**src/rtl/handshake_responder.sv**
```systemverilog
// Four-phase request/acknowledge responder that queues each accepted word into a
// FIFO drained by a valid/ready stream. Define HANDSHAKE_RESPONDER_SYNC_EN to pass
// i_req through a two-flop synchronizer; otherwise i_req must be synchronous to clk.
module handshake_responder #(
   parameter int WIDTH = 8,
   parameter int DEPTH = 4
) (
   input  logic                     clk,
   input  logic                     rst_n,
   input  logic                     i_req,
   input  logic [WIDTH-1:0]         i_data,
   output logic                     o_ack,
   output logic                     o_valid,
   output logic [WIDTH-1:0]         o_data,
   input  logic                     i_ready,
   output logic [$clog2(DEPTH):0]   o_count
);

   localparam int PTR_W = $clog2(DEPTH);
   localparam int CNT_W = PTR_W + 1;

   typedef enum logic {
      IDLE,
      ACK_HIGH
   } state_t;

   state_t             state_q;
   logic               ack_q;
   logic               req_e;
   logic               full;
   logic               push;
   logic               pop;
   logic [PTR_W-1:0]   wr_ptr_q, wr_ptr_d;
   logic [PTR_W-1:0]   rd_ptr_q, rd_ptr_d;
   logic [CNT_W-1:0]   count_q, count_d;
   logic [WIDTH-1:0]   mem_q [DEPTH];

`ifdef HANDSHAKE_RESPONDER_SYNC_EN
   logic sync1_q, sync2_q;

   always_ff @(posedge clk or negedge rst_n) begin
      if (!rst_n) begin
         sync1_q <= 1'b0;
         sync2_q <= 1'b0;
      end else begin
         sync1_q <= i_req;
         sync2_q <= sync1_q;
      end
   end

   assign req_e = sync2_q;
`else
   assign req_e = i_req;
`endif

   // Full is judged on registered occupancy, so a same-cycle pop never frees a slot early.
   assign full = (count_q == CNT_W'(DEPTH));
   assign push = (state_q == IDLE) && req_e && !full;
   assign pop  = (count_q != '0) && i_ready;

   always_ff @(posedge clk or negedge rst_n) begin
      if (!rst_n) begin
         state_q <= IDLE;
         ack_q   <= 1'b0;
      end else begin
         case (state_q)
            IDLE: begin
               if (push) begin
                  state_q <= ACK_HIGH;
                  ack_q   <= 1'b1;
               end
            end
            ACK_HIGH: begin
               if (!req_e) begin
                  state_q <= IDLE;
                  ack_q   <= 1'b0;
               end
            end
            default: begin
               state_q <= IDLE;
               ack_q   <= 1'b0;
            end
         endcase
      end
   end

   always_comb begin
      wr_ptr_d = wr_ptr_q;
      rd_ptr_d = rd_ptr_q;
      count_d  = count_q;
      if (push) wr_ptr_d = wr_ptr_q + PTR_W'(1);
      if (pop)  rd_ptr_d = rd_ptr_q + PTR_W'(1);
      case ({push, pop})
         2'b10:   count_d = count_q + CNT_W'(1);
         2'b01:   count_d = count_q - CNT_W'(1);
         default: count_d = count_q;
      endcase
   end

   always_ff @(posedge clk or negedge rst_n) begin
      if (!rst_n) begin
         wr_ptr_q <= '0;
         rd_ptr_q <= '0;
         count_q  <= '0;
      end else begin
         wr_ptr_q <= wr_ptr_d;
         rd_ptr_q <= rd_ptr_d;
         count_q  <= count_d;
      end
   end

   // NOTE: storage is deliberately left out of reset; o_valid gates its contents.
   always_ff @(posedge clk) begin
      if (push) mem_q[wr_ptr_q] <= i_data;
   end

   assign o_ack   = ack_q;
   assign o_valid = (count_q != '0);
   assign o_data  = mem_q[rd_ptr_q];
   assign o_count = count_q;

endmodule

```
**config.mk**
```make
export PLATFORM = asap7
export DESIGN_NAME = handshake_responder
export DESIGN_NICKNAME = d
export VERILOG_FILES = /design/src/rtl/handshake_responder.sv
export SDC_FILE = /design/constraint.sdc
export NUM_CORES = 1
export LEC_CHECK = 0
export ABC_CLOCK_PERIOD_IN_PS = 310
export BUFFER_PORTS_ARGS = -buffer_cell BUFx2_ASAP7_75t_R
export CAP_MARGIN = 20
export CORE_MARGIN = 2
export CORE_UTILIZATION = 53
export CORNER = WC
export DETAILED_ROUTE_END_ITERATION = 10
export HOLD_SLACK_MARGIN = 15.0
export PLACE_DENSITY = 0.78
export SKIP_CTS_REPAIR_TIMING = 1
export SLEW_MARGIN = 10
export SYNTH_ARGS = -nofsm -noshare
export SYNTH_HDL_FRONTEND = slang
export SYNTH_SLANG_ARGS = --single-unit
```
**constraint.sdc**
```tcl
# times in ps, capacitances in fF
create_clock -name clk -period 310 [get_ports clk]
set_input_delay 62 -clock clk [delete_from_list [all_inputs] [get_ports clk]]
set_output_delay 62 -clock clk [all_outputs]
set_load 2 [all_outputs]
```
### After elaboration in Yosys (flattened, before gate mapping)

Memories as Yosys holds them, arrays and structs flattened.
Cells that the tools add are included.

* add/subtract/negate cells: 4
* eq/ne operators: 5
* multiplexer cells: 8
* bitwise gates (word level): 1
* reductions and logical operators: 7

Operators by type and width (count)
* $pmux W3 S2: 1
* $mux W1: 5
* $add A2 B1 Y2 const B: 2
* $ne A2 B2 Y1 const B: 2
* $pmux W1 S2: 2
* $add A3 B1 Y3 const B: 1
* $eq A3 B3 Y1 const B: 1
* $logic_and A1 B1 Y1: 3
* $reduce_bool A3 Y1: 1
* $sub A3 B1 Y3 const B: 1
* $eq A2 B1 Y1 const B: 1
* $eq A2 B2 Y1 const B: 1
* $reduce_and A2 Y1: 1
* $reduce_bool A2 Y1: 1
* $logic_not A1 Y1: 1
* $not A1 Y1: 1

* register bits: 9
* bits in writable memories: 32
* input port bits: 12
* output and inout port bits: 13
* logic and storage cells: 31
* memories kept: 1

Memories
* mem_q: depth 4, bits a word 8, rd ports 1, clocked after memory_dff 0, write ports 1, line 36 `logic [WIDTH-1:0] mem_q [DEPTH];`

### Depth between registers and ports, before layout

Gate-level depths: netlist of run 1.

* depth in word-level cells: 5
* mapped depth: 6

### Worst setup path after synthesis of run 1

No wires, ideal clock.

* path type: register -> output
* start point: register rd_ptr_q[0]
* end point: output o_data[4]
* arrival: 281.3 ps
* slack: -33.3 ps
* stages on the path, launching flop included: 7
* buffers on the path: 2
* cell sequence: DFFASRHQNx1 > BUFx3 > INVx3 > BUFx3 > NAND2x1 > OA21x2 > AO21x1

* cells in the longest elaborated chain, start to end: 1

RTL lines
* start: declaration: line 34 `logic [PTR_W-1:0] rd_ptr_q, rd_ptr_d;`
* start signal: assignment: line 107 `rd_ptr_q <= rd_ptr_d;`
* $mem_v2 Z4 W8
* end: declaration: line 14 `output logic [WIDTH-1:0] o_data,`

No other way between the ends.

### Final worst setup path of run 1

* start point: register rd_ptr_q[0]
* end point: output o_data[1]

The elaborated chain is that of the path after synthesis.

==> metrics.json, run 1 <==
{
  "power_and_ir_drop": {
    "power_density_mw_per_mm2": 19300,
    "max-vdd-ir-drop_mv": 4.65,
    "power.leakage_nw": 472
  },
  "timing": {
    "finalHoldViolations": 0,
    "final.min_clock_period_ps": 443,
    "fin_tns_setup_ps": -2613,
    "timing.final.crit_share_pct": 143,
    "clock_skew_ps": 8.90,
    "maxSlewHeadroom_pct": 79.0,
    "worst_hold_slack_ps": 29.2,
    "slew_violations": 0,
    "max_clock_freq_mhz": 2260,
    "finalSetupViolations": 53,
    "rsz0062_at_grt": "yes",
    "tightestPinTransition_ps": 67.3,
    "fin_ws_ps": -133
  },
  "min_path": {
    "launch_instance_of_the_worst_min_delay_path": "i_req",
    "min_delay_worst_endpoint": "state_q",
    "timing.hold.worst_path_depth": 3,
    "timing.hold.worst.class": "input port to flip-flop"
  },
  "logic_synthesis": {
    "post_synth_fa_ha_maj_area_fraction_pct": 0,
    "synth_warnings": 1,
    "yosys-top-cells-count": "36 x NAND2x1, 32 x DFFHQNx1, 27 x OA21x2",
    "share_of_synthesized_registers_carrying_an_async_set_or_reset_pct": 22.0,
    "most_repeated_cell_in_the_gate_level_netlist_after_synthesis": "NAND2x1",
    "seq_area_frac_synth_pct": 42.8,
    "complex_gate_fraction_of_the_synthesized_area_pct": 23.8,
    "synth_area_um2": 29.8,
    "unique_cell_type_count_in_the_yosys_netlist": 25,
    "per_instance_average_area_after_synthesis_um2": 0.134,
    "synth_simple_gate_area_share_pct": 21.5,
    "synth_comb_area_leader": "compound AO/OA/AOI/OAI gates",
    "synth.ff_latch_count": 41,
    "synthCells": 222,
    "synth_xor_xnor_area_share_pct": 2.69,
    "synthDominantAreaCellType": "DFFHQNx1",
    "ys_dominant_reg_cell": "DFFHQNx1",
    "synthDominantCellAreaShare_pct": 31.3,
    "synth.top_cells.by_area": "DFFHQNx1 31%, DFFASRHQNx1 11%, NAND2x1 11%"
  },
  "place": {
    "dpl.hpwl_um": 421,
    "preCtsSetupSlack_ps": -35.4,
    "gpl.final_weighted_congestion": 0.567,
    "portBuffers": 24
  },
  "global_routing": {
    "grt.overflow.total": 0,
    "first_global_vias": 1882,
    "gr-usage-all-layers_pct": 4.84,
    "grt_max_degree": 18,
    "grt_first_pass_wirelength_um": 849
  },
  "setup_path": {
    "critical-path-top-delay-family": "flip-flops",
    "required_ps": 248,
    "timing.critical_path.buf_inv": 3,
    "setup.worst_path.start_class": "flip-flop",
    "reg2reg_depth": 6,
    "critical_path.max_fanout": 17,
    "timing.setup.critical_path_class": "flip-flop to primary output",
    "worst-r2r-setup-slack_ps": -51,
    "max_stage_delay_ps": 111,
    "critical_path_arrival_ps": 381,
    "endpoint_kind": "primary output",
    "worst_path_max_delay_cell": "DFFASRHQNx1",
    "cp_cell_sequence": "BUFx6f, INVx8, NAND2x1, OA21x2, AO21x1, BUFx2",
    "crit-reg2reg-launch": "o_count[1]",
    "worst_r2r_endpoint": "mem_q[1][3]"
  },
  "clock_tree": {
    "cts_inserted_buffers": 5,
    "insertion_delay_ps": 82,
    "tritoncts": "built",
    "clock_path_buffers": 2,
    "worst_setup_hold_path_clk_slew_ps": 65,
    "htreeDepth": 2,
    "numClockSinks": 41,
    "clk_root_buffer_cell": "BUFx2"
  },
  "drt": {
    "vias_per_cell": 6.08,
    "wl_m2_um": 212,
    "drt_pass1_iterations": 3,
    "postRouteWirelength_um": 583,
    "post_route_antenna_net_violation_count": 0,
    "detail_route_m3_wl_um": 302,
    "dr_total_vias": 2172,
    "m4_wirelength_um": 56,
    "post-route-drc-count": 0,
    "drtIter0Drc": 74,
    "wl_per_cell_um": 1.63
  },
  "run_status": {
    "run_status": "complete, but fails checks",
    "violations": "setup timing"
  },
  "floorplan": {
    "fp.coreArea_um2": 53.9,
    "floorplan.die_area_um2": 132,
    "chipWidth_um": 11.5,
    "num_rows": 27,
    "floorplan.initialDensity_pct": 55.2,
    "pin_count": 25,
    "die_h_um": 11.5
  },
  "finish": {
    "antenna_cells_inserted": 0,
    "drive_gt1_share_pct": 59.1,
    "num-nets-final": 314,
    "final_core_utilization_pct": 73.3,
    "areaGrowthSynthToFinish_pct": 32.7,
    "fill_cells": 256
  },
  "flow_run": {
    "maxCapViolations": 0
  }
}
logic make-up after synthesis:
| kind of cell | after synthesis |
|---|---|
| AO/OA/AOI/OAI | 68 |
| XOR/XNOR | 5 |
| buffers and inverters | 38 |
| flip-flops | 41 |
| other | 1 |
| AND/OR/NAND/NOR | 69 |
sequential cells by signal (all words and copies together), names as in the netlist:
| name | count |
|---|---|
| mem_q | 32 |
| rd_ptr_q | 2 |
| wr_ptr_q | 2 |
| o_ack | 1 |
| state_q | 1 |
| o_count | 3 |
power by group:
group,switching (mW),internal (mW)
clock,0.0434,0.0174
sequential,0.0422,0.222
combinational,0.179,0.259
total,0.264,0.499
tightest hold or removal path, stage by stage:
cell and delay (ps):
BUFx2 30, BUFx2 31, OA21x2 24
stage by stage:
stage	area, µm²	total power [mW]	cells
after detailed placement	34.8	0.630	326
after CTS	35.4	0.686	334
after global routing	39.5	0.791	357
after global placement	34.8	0.626	326
after floorplan	30.5	0.554	230
final	39.5	0.763	357
cell type report:
cell class	count	area [µm²]	share of cell area [%]
clock inverter	3	0.262	0.664
clock buffer	5	0.365	0.923
inverter	26	1.33	3.36
timing repair buffer	77	7.33	18.6
multi-input combinational	142	15.5	39.3
sequential	41	12.7	32.3
tie	9	0.394	0.996
tap	54	1.57	3.99
metal layers:
layer | global-route usage, % | part of all wire [%] | vias up
M2 | 10.2 | 36 | 1163
M5 | 1.23 | 2.1 | 0
M7 | 0 | 0 | -
M3 | 10.2 | 52 | 108
M4 | 1.79 | 9.6 | 16
M1 | - | - | 885
M6 | 0 | 0 | 0
placed cells by master, fill, tap and decap left out, types with 2 or more instances in the layout:
| cell type | count |
|---|---|
| AND2x4 | 3 |
| XNOR2x2 | 5 |
| OA21x2 | 27 |
| INVx1 | 22 |
| DFFASRHQNx1 | 9 |
| OA211x2 | 12 |
| NAND2x1 | 17 |
| NAND2x2 | 23 |
| AO21x2 | 15 |
| BUFx3 | 20 |
| OR2x2 | 2 |
| AND4x1 | 2 |
| DFFHQNx1 | 32 |
| BUFx2 | 42 |
| BUFx6f | 19 |
| INVx3 | 5 |
| AO21x1 | 12 |
| AND3x1 | 18 |
| TIEHIx1 | 9 |
| OR3x1 | 2 |
worst max-delay path by stage:
stage | from | end | slack [ps] | cells after the start
floorplan | state_q | mem_q[2][5] | -28 | 5
global placement | rd_ptr_q[0] | o_data[0] | -32 | 6
detailed placement | rd_ptr_q[0] | o_data[0] | -35 | 6
CTS | rd_ptr_q[0] | o_data[0] | -141 | 6
global route | rd_ptr_q[0] | o_data[7] | -147 | 6
finish | rd_ptr_q[0] | o_data[1] | -133 | 6
No activity file was read; power rests on OpenSTA's default activity.
==> run 2, diff against run 1 <==
CELL_PAD_IN_SITES_DETAIL_PLACEMENT = 0   (was not set)
CELL_PAD_IN_SITES_GLOBAL_PLACEMENT = 2   (was not set)
CORE_MARGIN = not set   (was 2)
CORE_UTILIZATION = 35   (was 53)
PLACE_DENSITY = not set   (was 0.78)
PLACE_DENSITY_LB_ADDON = 0.1   (was not set)
==> run 2 against run 1 <==
Effect of this change:
- sequential share of layout area is the same
- the flow still finishes with violations (setup timing)
- core utilization is 25 points lower
- clock power increased by 1%
- maximum frequency is 0.59% higher
- via count fell by 0.92%
==> metrics.json, run 2 (synthesized netlist as in run 1, its figures left out) <==
{
  "run_status": {
    "run_status": "complete, but fails checks",
    "violations": "setup timing"
  },
  "global_routing": {
    "gr-usage-all-layers_pct": 6.18,
    "grt_max_degree": 18,
    "first_global_vias": 1914,
    "grt.overflow.total": 0,
    "use_m2_pct": 15.4,
    "global_route.usage.m3_pct": 11.3,
    "grt_peak_use_layer": "M2",
    "grt_first_pass_wirelength_um": 962,
    "use_m4_pct": 1.81
  },
  "timing": {
    "finalHoldViolations": 0,
    "rsz0062_at_grt": "yes",
    "max_clock_freq_mhz": 2270,
    "final.min_clock_period_ps": 441,
    "slew_violations": 0,
    "fin_tns_setup_ps": -3058,
    "tightestPinTransition_ps": 90.2,
    "clock_skew_ps": 7.93,
    "timing.final.crit_share_pct": 142,
    "finalSetupViolations": 53,
    "maxSlewHeadroom_pct": 71.8,
    "fin_ws_ps": -131
  },
  "setup_path": {
    "crit_path_start": "rd_ptr_q[0]",
    "setup.worst_path.start_class": "flip-flop",
    "critical_path_arrival_ps": 379,
    "timing.critical_path.buf_inv": 2,
    "worst_path_max_delay_cell": "DFFASRHQNx1",
    "crit-reg2reg-launch": "o_count[1]",
    "max_stage_delay_ps": 110,
    "endpoint_kind": "primary output",
    "cp_cell_sequence": "BUFx3, NAND2x1, OA211x2, AO21x1, BUFx2",
    "timing.setup.critical_path_class": "flip-flop to primary output",
    "required_ps": 248,
    "critical_path.max_fanout": 7,
    "critical-path-top-delay-family": "flip-flops"
  },
  "drt": {
    "drtIter0Drc": 47,
    "post_route_antenna_net_violation_count": 0,
    "wl_per_cell_um": 1.81,
    "postRouteWirelength_um": 668,
    "post-route-drc-count": 0,
    "vias_per_cell": 5.82,
    "drt_pass1_iterations": 3,
    "dr_total_vias": 2152
  },
  "place": {
    "placed_area_um2": 34.8,
    "gpl.final_weighted_congestion": 0.566,
    "portBuffers": 24,
    "dpl.hpwl_um": 445
  },
  "power_and_ir_drop": {
    "max-vdd-ir-drop_mv": 3.83,
    "power_density_mw_per_mm2": 19200,
    "power.leakage_nw": 466,
    "totalPowerFinal_mw": 0.760
  },
  "finish": {
    "areaGrowthSynthToFinish_pct": 32.7,
    "drive_gt1_share_pct": 57.9,
    "multiInputGateArea_um2": 15.4,
    "fill_cells": 448,
    "num-nets-final": 315,
    "most-common-layout-cells": "49 x BUFx2, 32 x DFFHQNx1, 27 x OA21x2, 22 x INVx1, 21 x NAND2x1",
    "leading_cell_type_in_the_layout_fill_and_taps_excluded": "BUFx2",
    "antenna_cells_inserted": 0,
    "largest_reg_flops": 32,
    "final_area_um2": 39.5,
    "sequential_cell_area_um2": 12.7,
    "largest_register": "mem_q"
  },
  "clock_tree": {
    "numClockSinks": 41,
    "clk_root_buffer_cell": "BUFx2",
    "tritoncts": "built",
    "worst_setup_hold_path_clk_slew_ps": 56,
    "cts_inserted_buffers": 5,
    "clock_path_buffers": 2,
    "htreeDepth": 2,
    "insertion_delay_ps": 81
  },
  "floorplan": {
    "pin_count": 25,
    "chipWidth_um": 11.2,
    "floorplan.initialDensity_pct": 36.4,
    "die_h_um": 11.2,
    "floorplan.die_area_um2": 126,
    "num_rows": 33,
    "fp.coreArea_um2": 81.8
  },
  "flow_run": {
    "maxCapViolations": 0
  },
  "min_path": {
    "launch_instance_of_the_worst_min_delay_path": "i_data[4]",
    "timing.hold.worst.class": "input port to flip-flop"
  }
}
==> run 2: cell types whose count changed in the layout (fill, tap and decap cells not counted), moves of 3 or more <==
| cell | delta |
|---|---|
| INVx3 | -3 |
| NAND2x1 | +4 |
| BUFx3 | -4 |
| BUFx2 | +7 |
| NAND2x2 | -4 |
==> run 2: power breakdown <==
group          switching (mW)  total, mW  internal, mW  leakage, nW
sequential             0.0425      0.265         0.222          122
clock                  0.0403     0.0614        0.0211         8.60
combinational           0.182      0.434         0.251          336
==> run 2: layout make-up <==
type / count / share of cell area [%]
Clock inverter: 1 / 0.185
Tie cell: 9 / 0.996
Sequential cell: 41 / 32.3
Multi-Input combinational cell: 143 / 39.0
Timing Repair Buffer: 76 / 17.7
Clock buffer: 7 / 1.40
Tap cell: 66 / 4.87
Inverter: 26 / 3.36
Timing Repair inverter: 1 / 0.221
==> run 2: final timing paths <==
check	depth (start not counted)	slack, ps	to
worst max-delay path	5	-131	o_data[7]
worst min-delay path	2	20	mem_q[0][4]
worst max register to register	6	-56	o_count[0]
worst min register to register	2	99	mem_q[1][2]
max in group asynchronous	4	237	rd_ptr_q[1]
min in group asynchronous	4	40	wr_ptr_q[0]
==> run 2: per-layer routing <==
metal  wire length, µm  share of wire [%]
M7                   0                  0
M2                 296                 44
M3                 322                 48
M6                   0                  0
M5                  20                3.0
M4                  28                4.2
==> run 2: metrics by stage <==
stage          setup slack (ps)  util (%)  cells  hold WS [ps]
3_5_place_dp              -36.1      42.5    333          71.6
4_1_cts                    -139      43.3    341         -34.0
5_1_grt                    -145      48.3    370          16.8
6_report                   -131      48.3    370          19.9
3_3_place_gp              -32.5      42.5    333          71.3
2_1_floorplan             -28.2         -    230          33.8
==> run 3, diff against run 2 <==
CORE_UTILIZATION = 36   (was 35)
CTS_BUF_LIST = BUFx4_ASAP7_75t_R BUFx8_ASAP7_75t_R   (was not set)
==> run 3 against run 2 <==
Effect of this change:
- the flow still finishes with violations (setup timing)
- setup slack improved by 2.5 ps
- sequential share of layout area fell by 0.57 points
- critical path depth increased by 1
- flip-flop and latch count unchanged
- die area down 2.3%
- final area increased by 1.8%
- worst hold slack better by 0.15 ps
- clock-buffer cell count stayed put
- critical endpoint is now o_data[4]
==> metrics.json, run 3 (synthesized netlist as in run 1, its figures left out) <==
{
  "floorplan": {
    "floorplan.initialDensity_pct": 37.1,
    "chipWidth_um": 11.1,
    "fp.coreArea_um2": 80.4,
    "die_h_um": 11.1,
    "floorplan.die_area_um2": 123,
    "pin_count": 25,
    "num_rows": 33
  },
  "setup_path": {
    "cp_cell_sequence": "BUFx6f, INVx8, NAND2x1, OA21x2, AO21x1, BUFx2",
    "setup.worst_path.start_class": "flip-flop",
    "crit-reg2reg-launch": "o_count[2]",
    "reg2reg_depth": 5,
    "endpoint_kind": "primary output",
    "critical_path_arrival_ps": 376,
    "worst_r2r_endpoint": "mem_q[1][3]",
    "critical_path.max_fanout": 17,
    "timing.setup.critical_path_class": "flip-flop to primary output",
    "max_stage_delay_ps": 105,
    "worst-r2r-setup-slack_ps": -36,
    "worst_path_max_delay_cell": "DFFASRHQNx1",
    "required_ps": 248
  },
  "clock_tree": {
    "cts_inserted_buffers": 5,
    "clock_path_buffers": 2,
    "worst_setup_hold_path_clk_slew_ps": 37,
    "htreeDepth": 2,
    "clk_root_buffer_cell": "BUFx4",
    "tritoncts": "built",
    "numClockSinks": 41,
    "insertion_delay_ps": 80
  },
  "drt": {
    "post-route-drc-count": 0,
    "m4_wirelength_um": 34,
    "wl_m2_um": 263,
    "detail_route_m3_wl_um": 306,
    "postRouteWirelength_um": 615,
    "drtIter0Drc": 31,
    "dr_total_vias": 2177,
    "drt_pass1_iterations": 2,
    "post_route_antenna_net_violation_count": 0,
    "wl_per_cell_um": 1.66,
    "vias_per_cell": 5.87
  },
  "global_routing": {
    "grt_max_degree": 18,
    "gr-usage-all-layers_pct": 6.10,
    "grt_first_pass_wirelength_um": 945,
    "grt.overflow.total": 0,
    "first_global_vias": 1940
  },
  "finish": {
    "final_core_utilization_pct": 50.1,
    "drive_gt1_share_pct": 58.7,
    "leading_cell_type_in_the_layout_fill_and_taps_excluded": "BUFx2",
    "num-nets-final": 316,
    "most-common-layout-cells": "42 x BUFx2, 32 x DFFHQNx1, 27 x OA21x2, 22 x INVx1, 22 x BUFx6f",
    "post_layout_nonfiller_instances": 371,
    "antenna_cells_inserted": 0,
    "fill_cells": 453,
    "largest_reg_flops": 32,
    "largest_register": "mem_q",
    "sequential_cell_area_um2": 12.7,
    "areaGrowthSynthToFinish_pct": 35.1,
    "multiInputGateArea_um2": 15.4
  },
  "timing": {
    "maxSlewHeadroom_pct": 76.3,
    "tightestPinTransition_ps": 75.9,
    "timing.final.crit_share_pct": 141,
    "fin_ws_ps": -128,
    "finalHoldViolations": 0,
    "clock_skew_ps": 4.98,
    "finalSetupViolations": 53,
    "rsz0062_at_grt": "yes",
    "max_clock_freq_mhz": 2280,
    "slew_violations": 0,
    "final.min_clock_period_ps": 438,
    "worst_hold_slack_ps": 20.1
  },
  "power_and_ir_drop": {
    "power.leakage_nw": 488,
    "max-vdd-ir-drop_mv": 4.72,
    "power_density_mw_per_mm2": 19700,
    "totalPowerFinal_mw": 0.792,
    "p_int_mw": 0.528,
    "sequentialPowerShare_pct": 33.4,
    "power_frac_clock_pct": 9.6,
    "sw_frac_of_total_pct": 33.2,
    "combinationalPowerShare_pct": 56.9,
    "p_sw_mw": 0.263
  },
  "place": {
    "preCtsSetupSlack_ps": -39.6,
    "dpl.hpwl_um": 448,
    "portBuffers": 24,
    "gpl.final_weighted_congestion": 0.518,
    "dp_cell_count": 341
  },
  "run_status": {
    "violations": "setup timing",
    "run_status": "complete, but fails checks"
  },
  "min_path": {
    "launch_instance_of_the_worst_min_delay_path": "i_data[2]",
    "min_delay_worst_endpoint": "mem_q[0][2]",
    "timing.hold.worst.class": "input port to flip-flop",
    "timing.hold.worst_path_depth": 2
  },
  "flow_run": {
    "maxCapViolations": 0
  }
}
run 3: cell types whose count changed in the layout (fill, tap and decap cells not counted), sizes merged:
cell	previous run	this run
BUF	83	86
INV	28	27
OA211	13	12
run 3: how the worst max path moves through the flow:
| stage | slack [ps] | from | end |
|---|---|---|---|
| 2_1_floorplan | -28 | state_q | mem_q[2][5] |
| 3_3_place_gp | -36 | rd_ptr_q[0] | o_data[0] |
| 3_5_place_dp | -40 | rd_ptr_q[0] | o_data[0] |
| 4_1_cts | -136 | rd_ptr_q[0] | o_data[0] |
| 5_1_grt | -144 | rd_ptr_q[0] | o_data[3] |
| 6_report | -128 | rd_ptr_q[0] | o_data[4] |
run 3: power groups by stage:
stage	Sequential (mW)	Clock [mW]	Combinational (mW)
3_5_place_dp	0.265	0	0.371
5_1_grt	0.268	0.0808	0.475
4_1_cts	0.260	0.0777	0.372
2_1_floorplan	0.262	0	0.292
3_3_place_gp	0.265	0	0.370
6_report	0.265	0.0763	0.451
run 3: per-layer routing:
metal,vias to the layer above,GRT usage (%),part of all wire (%)
M1,889,-,-
M2,1205,13.9,43
M3,69,12.5,50
M4,14,1.84,5.5
M5,0,1.37,1.6
M6,0,0,0
M7,-,0,0
run 3: area by class of cell:
class	instances	share of cell area [%]
tie cells	9	0.979
repair buffers	79	18.8
inverters	26	3.30
flip-flops and latches	41	31.7
well taps	66	4.78
clock buffers	7	1.96
multi-input cells	142	38.3
clock inverters	1	0.181
run 3: worst max-delay path, delay by kind of cell, from the launching register on:
family	cells	cell delay (ps)
AO/OA/AOI/OAI	2	58
buffers and inverters	3	113
flip-flops	1	105
AND/OR/NAND/NOR	1	17
run 3: per-stage QoR:
step                      setup TNS, ps  area, µm²
after detailed placement           -713       35.5
after global routing              -2896       40.2
after floorplan                    -524       30.5
final                             -2355       40.2
after global placement             -639       35.5
after CTS                         -1876       36.3
